### config.mk
export PLATFORM = ihp-sg13g2
export DESIGN_NAME = com_sys
export DESIGN_NICKNAME = d
export VERILOG_FILES = /design/src/rtl/com_sys.sv
export SDC_FILE = /design/constraint.sdc
export NUM_CORES = 1
export LEC_CHECK = 0
export BUFFER_PORTS_ARGS = -buffer_cell sg13g2_buf_2
export CAP_MARGIN = 20
export CELL_PAD_IN_SITES_DETAIL_PLACEMENT = 1
export CELL_PAD_IN_SITES_GLOBAL_PLACEMENT = 2
export CORE_ASPECT_RATIO = 1.4
export CORE_MARGIN = 22
export CORE_UTILIZATION = 41
export DETAILED_ROUTE_END_ITERATION = 10
export GPL_TIMING_DRIVEN = 0
export PLACE_DENSITY = 0.8
export RECOVER_POWER = 50
export SYNTH_ARGS = -nofsm -noshare
export SYNTH_HDL_FRONTEND = slang
export SYNTH_SLANG_ARGS = --single-unit
### constraint.sdc
create_clock -name clk_sys -period 1.7 [get_ports clk_sys]
set_input_delay 0.34 -clock clk_sys [delete_from_list [all_inputs] [get_ports clk_sys]]
set_output_delay 0.34 -clock clk_sys [all_outputs]
set_load 0.03 [all_outputs]
### src/rtl/com_sys.sv
// com_sys: framed serial loopback (LFSR payload tx, channel, frame-sync rx).
// Ports:
//   clk_sys        in   system clock, rising edge
//   reset          in   synchronous active-high reset
//   first_sequence out  [7:0] payload of transmitted frame 0
//   first_result   out  [7:0] payload of first frame received after lock
// Optional build macro: ERR_INJECT_EN (channel flips payload MSB of frame 0).
module com_sys #(
   parameter int         FREQ_DIV   = 128,
   parameter logic [5:0] HEADER     = 6'b100101,
   parameter logic [7:0] LFSR_SEED  = 8'hB4,
   parameter int         MISS_LIMIT = 3
) (
   input  logic       clk_sys,
   input  logic       reset,
   output logic [7:0] first_sequence,
   output logic [7:0] first_result
);

   localparam int CW = $clog2(FREQ_DIV);
   localparam int MW = $clog2(MISS_LIMIT + 1);

   localparam logic [1:0] SEARCH  = 2'd0;
   localparam logic [1:0] PAYLOAD = 2'd1;
   localparam logic [1:0] CHECK   = 2'd2;

   // bit timer
   logic [CW-1:0] div_cnt;
   logic          tx_tick;
   logic          rx_sample;

   assign tx_tick   = (div_cnt == CW'(FREQ_DIV - 1));
   assign rx_sample = (div_cnt == CW'(FREQ_DIV / 2 - 1));

   // transmitter
   logic [3:0]  bit_idx;
   logic [7:0]  lfsr;
   logic [7:0]  lfsr_next;
   logic [13:0] frame_word;
   logic        tx_line;
   logic        seq_done;

   assign lfsr_next  = {lfsr[6:0], lfsr[7] ^ lfsr[5] ^ lfsr[4] ^ lfsr[3]};
   assign frame_word = {HEADER, lfsr};

   always_ff @(posedge clk_sys) begin
      if (reset) begin
         div_cnt        <= '0;
         bit_idx        <= '0;
         lfsr           <= LFSR_SEED;
         tx_line        <= 1'b0;
         seq_done       <= 1'b0;
         first_sequence <= 8'h00;
      end else begin
         div_cnt <= tx_tick ? '0 : div_cnt + CW'(1);
         if (tx_tick) begin
            // frame_word is MSB-first: index 13 goes out at bit_idx 0
            tx_line <= frame_word[4'd13 - bit_idx];
            if (bit_idx == 4'd13) begin
               bit_idx <= 4'd0;
               lfsr    <= lfsr_next;
            end else begin
               bit_idx <= bit_idx + 4'd1;
            end
            if (bit_idx == 4'd0 && !seq_done) begin
               first_sequence <= lfsr;
               seq_done       <= 1'b1;
            end
         end
      end
   end

   // channel
   logic rx_line;

`ifdef ERR_INJECT_EN
   logic frame0;
   logic flip;

   // flip is raised together with the payload MSB of frame 0 on tx_line
   always_ff @(posedge clk_sys) begin
      if (reset) begin
         frame0 <= 1'b1;
         flip   <= 1'b0;
      end else if (tx_tick) begin
         flip <= frame0 && (bit_idx == 4'd6);
         if (bit_idx == 4'd13)
            frame0 <= 1'b0;
      end
   end

   assign rx_line = tx_line ^ flip;
`else
   assign rx_line = tx_line;
`endif

   // receiver
   logic [1:0]    state;
   logic [7:0]    shreg;
   logic [7:0]    sh_next;
   logic [2:0]    bit_cnt;
   logic [MW-1:0] miss_cnt;
   logic          result_done;

   assign sh_next = {shreg[6:0], rx_line};

   always_ff @(posedge clk_sys) begin
      if (reset) begin
         state        <= SEARCH;
         shreg        <= 8'h00;
         bit_cnt      <= 3'd0;
         miss_cnt     <= '0;
         result_done  <= 1'b0;
         first_result <= 8'h00;
      end else if (rx_sample) begin
         shreg <= sh_next;
         unique case (state)
            SEARCH: begin
               if (sh_next[5:0] == HEADER) begin
                  state   <= PAYLOAD;
                  bit_cnt <= 3'd0;
               end
            end
            PAYLOAD: begin
               if (bit_cnt == 3'd7) begin
                  bit_cnt <= 3'd0;
                  state   <= CHECK;
                  if (!result_done) begin
                     first_result <= sh_next;
                     result_done  <= 1'b1;
                  end
               end else begin
                  bit_cnt <= bit_cnt + 3'd1;
               end
            end
            CHECK: begin
               if (bit_cnt == 3'd5) begin
                  bit_cnt <= 3'd0;
                  state   <= PAYLOAD;
                  if (sh_next[5:0] == HEADER) begin
                     miss_cnt <= '0;
                  end else if (miss_cnt == MW'(MISS_LIMIT - 1)) begin
                     miss_cnt <= '0;
                     state    <= SEARCH;
                  end else begin
                     miss_cnt <= miss_cnt + MW'(1);
                  end
               end else begin
                  bit_cnt <= bit_cnt + 3'd1;
               end
            end
            default: state <= SEARCH;
         endcase
      end
   end

endmodule

==> results.txt, run 1 <==
initial antenna violation count - 0
pins over their fanout limit - 0
Worst EP arrival - 1.64 ns
sequential cell area - 0.00255 mm²
fin nets - 361
Final Hold Fails - 0
WP data required - 1.80 ns
Clock Skews - 0.00775 ns
Remaining Overflow, GRT - 0
die width - 134 µm
CTS Hold Bufs - 0
Routed WL - 8440 µm
Hold Crit Class - primary input to flip-flop
Warnings, synthesis - 1
Design Area, Final - 0.00544 mm²
fin crit period - 1.54 ns
post-synthesis compound-gate area fraction - 0.0708
Slew @ Worst Pin - 0.289 ns
wl on Metal2 - 5170 µm
Syn-to-layout area delta - 16.1%
Cell Int Power - 0.00185 W
min-delay src - reset
fmax - 0.650 GHz
Setup violations, final - 0
per-cell routed wire length - 23.4 µm
Vias/cell - 5.51
Max-slew headroom - 0.885
Switching Share - 0.142
Cells after Synth - 266
register area share after synthesis - 0.544
hold_ws - 0.300 ns
Setup CP Type - flip-flop to flip-flop
pin count of the biggest net entering global routing - 9
number of H-tree levels - 3
area share of and/or/nand/nor cells after synthesis - 0.242
Max Cap Viol - 0
Core Box Area - 0.0113 mm²
xor/xnor cell area share of the yosys netlist - 0.0310
Filler cells - 788
Starting Density - 0.416
CTS sink cnt - 52
Final ANT Viol Nets - 0
static leakage - 348 nW
CTS tree - done
clock power share - 0.219
gpl congestion - 0.470
first-pass detailed-route iteration total - 4
cell area after synthesis - 0.00469 mm²
first-pass GRT wire length - 13500 µm
Net Switching - 0.000306 W
post-synthesis cell type count - 29
Metal4 routed WL - 91 µm
Mapped Avg Cell Area - 17.6 µm²
Post-DP HPWL - 6430 µm
maximum vdd drop - 6.93 mV
multiplexer share of the synthesized area - 0.0782
DRC Markers - 0
vias in the first global route - 2074
area of the multi-input gates - 0.00197 mm²
# IOs - 18
CTS clk-pin slew, worst paths - 0.05 ns
# port buffers - 16
CP endpoint kind - flip-flop
dpl cell area - 0.00527 mm²
RSZ-0062 raised after global routing - no
combinational share of power - 0.018
register share of total power - 0.763
Diodes inserted - 0
vias - 1988
crit-path max FO - 8
CTS buffer count - 9
Setup crit start - div_cnt[1]
tap cells - 0
PwrDens - 396 mW/mm²
initial DRC count - 85
reg2reg start - div_cnt[1]
main combinational cell family by area after synthesis - simple AND/OR/NAND/NOR gates
top_reg_cell synth - dfrbpq_1
Die ar. - 0.0229 mm²
fin. max-slew vios - 0
crit path launch type - flip-flop
Final Cycle Share - 0.905
worst skew pair latency - 0.24 ns
share of layout cells above drive strength 1 - 0.0416
die height - 171 µm
Placement Rows - 33
outcome - finished clean
WL Metal3 - 3120 µm
clock buffer depth - 2
FF+latch count, synth - 52
Util after Layout - 0.483
root buf cell - buf_4
GRT Overall Usage - 0.0541
[through the flow]
stage / cells / setup slack [ns] / power (W) / TNS, ns
global route: 361 / 0.0243 / 0.00222 / 0
detailed placement: 343 / -0.0942 / 0.00171 / -0.412
floorplan: 317 / 0.420 / 0.00169 / 0
CTS: 358 / 0.0639 / 0.00217 / 0
finish: 361 / 0.161 / 0.00215 / 0
global placement: 333 / 0.110 / 0.00170 / 0
[cell usage after synthesis (all sizes together) (6+ instances only)]
| library cell | instances | area share |
|---|---|---|
| nand2b | 11 | 0.021 |
| dfrbpq | 52 | 0.54 |
| nor2 | 16 | 0.025 |
| xnor2 | 8 | 0.025 |
| and2 | 24 | 0.046 |
| mux2 | 18 | 0.070 |
| a21oi | 25 | 0.048 |
| nand3 | 10 | 0.019 |
| o21ai | 9 | 0.017 |
| nor2b | 7 | 0.014 |
| inv | 8 | 0.0093 |
| nand2 | 35 | 0.054 |
| nand3b | 6 | 0.016 |
| nand4 | 9 | 0.021 |
| buf | 13 | 0.024 |
[power groups by stage]
stage                     Clock [W]  Sequential, W  Combinational (W)
after global routing       0.000533        0.00164          0.0000447
final                      0.000473        0.00164          0.0000377
after CTS                  0.000495        0.00164          0.0000368
after detailed placement          0        0.00167          0.0000366
after global placement            0        0.00167          0.0000334
after floorplan                   0        0.00167          0.0000248
[area by class of cell]
class	instances	share of cell area
clock inverters	4	0.00400
multi-input cells	192	0.363
flip-flops and latches	52	0.468
clock buffers	9	0.0240
plain buffers	13	0.0207
repair buffers	31	0.0430
inverters	8	0.00800
tie cells	52	0.0694
[registers in the layout, summed over array words and instances (netlist names)]
| name | cells |
|---|---|
| miss_cnt | 2 |
| shreg | 7 |
| rx_line | 1 |
| div_cnt | 7 |
| lfsr | 8 |
| seq_done | 1 |
| first_sequence | 8 |
| bit_idx | 4 |
| first_result | 8 |
| state | 2 |
| result_done | 1 |
| bit_cnt | 3 |
[cells by family after synthesis]
family          Yosys count
compound gates           36
buf+inv                  21
simple gates            127
other cells               1
flops                    52
mux                      19
xor+xnor                 10
[worst paths after layout]
kind,to,slack (ns),cells past startpoint
worst min-delay path,bit_cnt[0],0.30,2
worst max register to register,lfsr[0],0.16,9
worst max-delay path,lfsr[0],0.16,9
worst min register to register,result_done,0.31,2
[what timing repair did]
action / CTS / global route
setup buffers: 2 / 3
endpoints found under the setup margin: 7 / 7
pin swaps: 1 / 1
resized for setup: 0 / 0
cloned: 0 / 0
[routing by layer]
| metal | global-route usage | part of all wire | vias up |
|---|---|---|---|
| Metal2 | 0.156 | 0.61 | 894 |
| Metal3 | 0.0711 | 0.37 | 17 |
| Metal4 | 0 | 0.011 | 2 |
| Metal5 | 0 | 0.0076 | - |
| Metal1 | - | - | 1075 |
[worst max-delay path: stages (launching register included)]
cell and delay [ns]:
dfrbpq_1 0.24, and4_1 0.23, nand4_1 0.14, buf_4 0.12, nor4_2 0.12, buf_2 0.13, buf_8 0.08, buf_1 0.16
nor2_1 0.07, nor3_1 0.11
[placed cells by master (no fill, tap or decap), drive strengths merged, types with 8 or more instances in the layout]
| cell | count |
|---|---|
| a21oi | 25 |
| and2 | 24 |
| buf | 53 |
| dfrbpq | 52 |
| inv | 12 |
| mux2 | 18 |
| nand2 | 35 |
| nand2b | 11 |
| nand3 | 10 |
| nand4 | 9 |
| nor2 | 16 |
| o21ai | 9 |
| tiehi | 52 |
| xnor2 | 8 |
Power figures use the tool's default switching activity.
==> run 2, diff against run 1 <==
--- a/config.mk
+++ b/config.mk
@@ -11,10 +11,10 @@
 export CELL_PAD_IN_SITES_GLOBAL_PLACEMENT = 2
 export CORE_ASPECT_RATIO = 1.4
 export CORE_MARGIN = 22
-export CORE_UTILIZATION = 41
+export CORE_UTILIZATION = 44
 export DETAILED_ROUTE_END_ITERATION = 10
 export GPL_TIMING_DRIVEN = 0
-export PLACE_DENSITY = 0.8
+export PLACE_DENSITY = 0.85
 export RECOVER_POWER = 50
 export SYNTH_ARGS = -nofsm -noshare
 export SYNTH_HDL_FRONTEND = slang
==> constraint.sdc (replaced) <==
create_clock -name clk_sys -period 1.9 [get_ports clk_sys]
set_input_delay 0.38 -clock clk_sys [delete_from_list [all_inputs] [get_ports clk_sys]]
set_output_delay 0.38 -clock clk_sys [all_outputs]
set_load 0.03 [all_outputs]
==> run 2 against run 1 <==
  * Sequential share of layout area rose by 0.25 points
  * Cell area fell by 0.53%
  * Via count fell by 1.9%
  * Power fell by 10%
  * Utilization rose by 3.2 points
  * Die area fell by 4.8%
  * Flip-flop and latch count did not move
  * Critical path type unchanged
  * Largest power group unchanged
  * Highest routed layer is now Metal4
==> results.txt, run 2 (synthesized netlist as in run 1, its figures left out) <==
outcome - finished clean
Worst EP arrival - 1.71 ns (+0.07 ns)
# IOs - 18 (unchanged)
wl on Metal2 - 5170 µm (about the same)
RSZ-0062 raised after global routing - no
Remaining Overflow, GRT - 0 (unchanged)
CTS buffer count - 9 (unchanged)
initial DRC count - 149 (+75%)
per-cell routed wire length - 23.0 µm (-1.6%)
gpl congestion - 0.467 (-0.51%)
Filler cells - 717 (-9.0%)
Final Cycle Share - 0.849 (-0.0561)
share of layout cells above drive strength 1 - 0.0391 (-0.00245)
fin nets - 358 (-0.83%)
Setup CP Type - flip-flop to flip-flop
Final ANT Viol Nets - 0 (unchanged)
Clock Skews - 0.00677 ns (-0.000987 ns)
Max Cap Viol - 0 (unchanged)
WL Metal3 - 2980 µm (-4.6%)
CTS sink cnt - 52 (unchanged)
DRC Markers - 0 (unchanged)
clock buffer depth - 2 (unchanged)
CTS clk-pin slew, worst paths - 0.05 ns (about the same)
first-pass GRT wire length - 13400 µm (-0.37%)
fin crit period - 1.61 ns (+0.0744 ns)
pins over their fanout limit - 0 (unchanged)
Diodes inserted - 0 (unchanged)
root buf cell - buf_4
Design Area, Final - 0.00541 mm² (-0.53%)
Total Power - 0.00193 W (-10%)
Routed WL - 8240 µm (-2.5%)
vias in the first global route - 2081 (+0.34%)
static leakage - 304 nW (-13%)
CTS tree - done
crit path launch type - flip-flop
post_cts resized - 0 (unchanged)
Util after Layout - 0.515 (+0.0316)
hold_ws - 0.306 ns (+0.00621 ns)
CP endpoint kind - flip-flop
dpl cell area - 0.00527 mm² (unchanged)
Hold Crit Class - flip-flop to flip-flop
number of H-tree levels - 3 (unchanged)
maximum vdd drop - 5.30 mV (-24%)
first-pass detailed-route iteration total - 4 (unchanged)
tap cells - 0 (unchanged)
pin count of the biggest net entering global routing - 9 (unchanged)
Placement Rows - 32 (-3.0%)
PwrDens - 357 mW/mm² (-9.9%)
fin. max-slew vios - 0 (unchanged)
crit-path max FO - 8 (unchanged)
worst skew pair latency - 0.23 ns (about the same)
CTS Hold Bufs - 0 (unchanged)
Final TNS setup - 0 ns (unchanged)
Die ar. - 0.0218 mm² (-4.8%)
Core Box Area - 0.0105 mm² (-6.6%)
Final Hold Fails - 0 (unchanged)
most frequent cells in the layout - 52 x dfrbpq_1, 52 x tiehi, 38 x buf_1
Setup violations, final - 0 (unchanged)
# port buffers - 16 (unchanged)
Max-slew headroom - 0.882 (-0.00303)
Post-DP HPWL - 6380 µm (-0.68%)
biggest regs - first_result (8), first_sequence (8), lfsr (8)
WP data required - 2.00 ns (+0.20 ns)
fmax - 0.620 GHz (-4.6%)
Vias/cell - 5.45 (-1.1%)
initial antenna violation count - 0 (unchanged)
vias - 1950 (-1.9%)
Metal4 routed WL - 94 µm (+3.3%)
Slew @ Worst Pin - 0.296 ns (+0.00760 ns)
die height - 166 µm (-2.6%)
Setup Fix Bufs, Post-CTS - 0 (-2)
Starting Density - 0.446 (+0.0296)
Syn-to-layout area delta - 15.5%
GRT Overall Usage - 0.0543 (+0.000155)
die width - 131 µm (-2.3%)
[run 2: final timing paths]
| check | end | cells after the start | slack [ns] | from |
|---|---|---|---|---|
| worst max register to register | lfsr[0] | 8 | 0.29 | div_cnt[1] |
| worst min-delay path | seq_done | 2 | 0.31 | seq_done |
| worst max-delay path | lfsr[0] | 8 | 0.29 | div_cnt[1] |
| worst min register to register | seq_done | 2 | 0.31 | seq_done |
[run 2: final cells by class]
type / instances / area [µm²] / share of cell area
plain buffers: 13 / 112 / 0.0208
clock buffers: 9 / 131 / 0.0241
clock inverters: 4 / 21.8 / 0.00402
inverters: 8 / 43.5 / 0.00805
multi-input cells: 192 / 1970 / 0.365
flip-flops and latches: 52 / 2550 / 0.471
tie cells: 52 / 377 / 0.0697
repair buffers: 28 / 205 / 0.0379
[run 2: routing by layer]
layer   track usage  part of all wire  up-vias
Metal3       0.0683              0.36       24
Metal4            0             0.011        0
Metal5            0                 0        -
Metal1            -                 -     1072
Metal2        0.160              0.63      854
[run 2: stage by stage]
| step | setup WS, ns | cells |
|---|---|---|
| 2_1_floorplan | 0.620 | 317 |
| 3_3_place_gp | 0.286 | 333 |
| 3_5_place_dp | 0.129 | 343 |
| 4_1_cts | 0.117 | 356 |
| 5_1_grt | 0.161 | 358 |
| 6_report | 0.287 | 358 |
[run 2: power breakdown]
group | internal, W | switching [W]
clock network | 0.000182 | 0.000246
logic | 0.00000603 | 0.0000274
registers | 0.00147 | 0.00000404
total | 0.00165 | 0.000278
[run 2: critical path, cell delays in order (launching register included)]
cell and delay [ns]:
dfrbpq_1 0.24, and4_1 0.23, nand4_1 0.30, nor4_2 0.17, buf_2 0.15, buf_8 0.09
buf_1 0.16, nor2_1 0.06, nor3_1 0.09
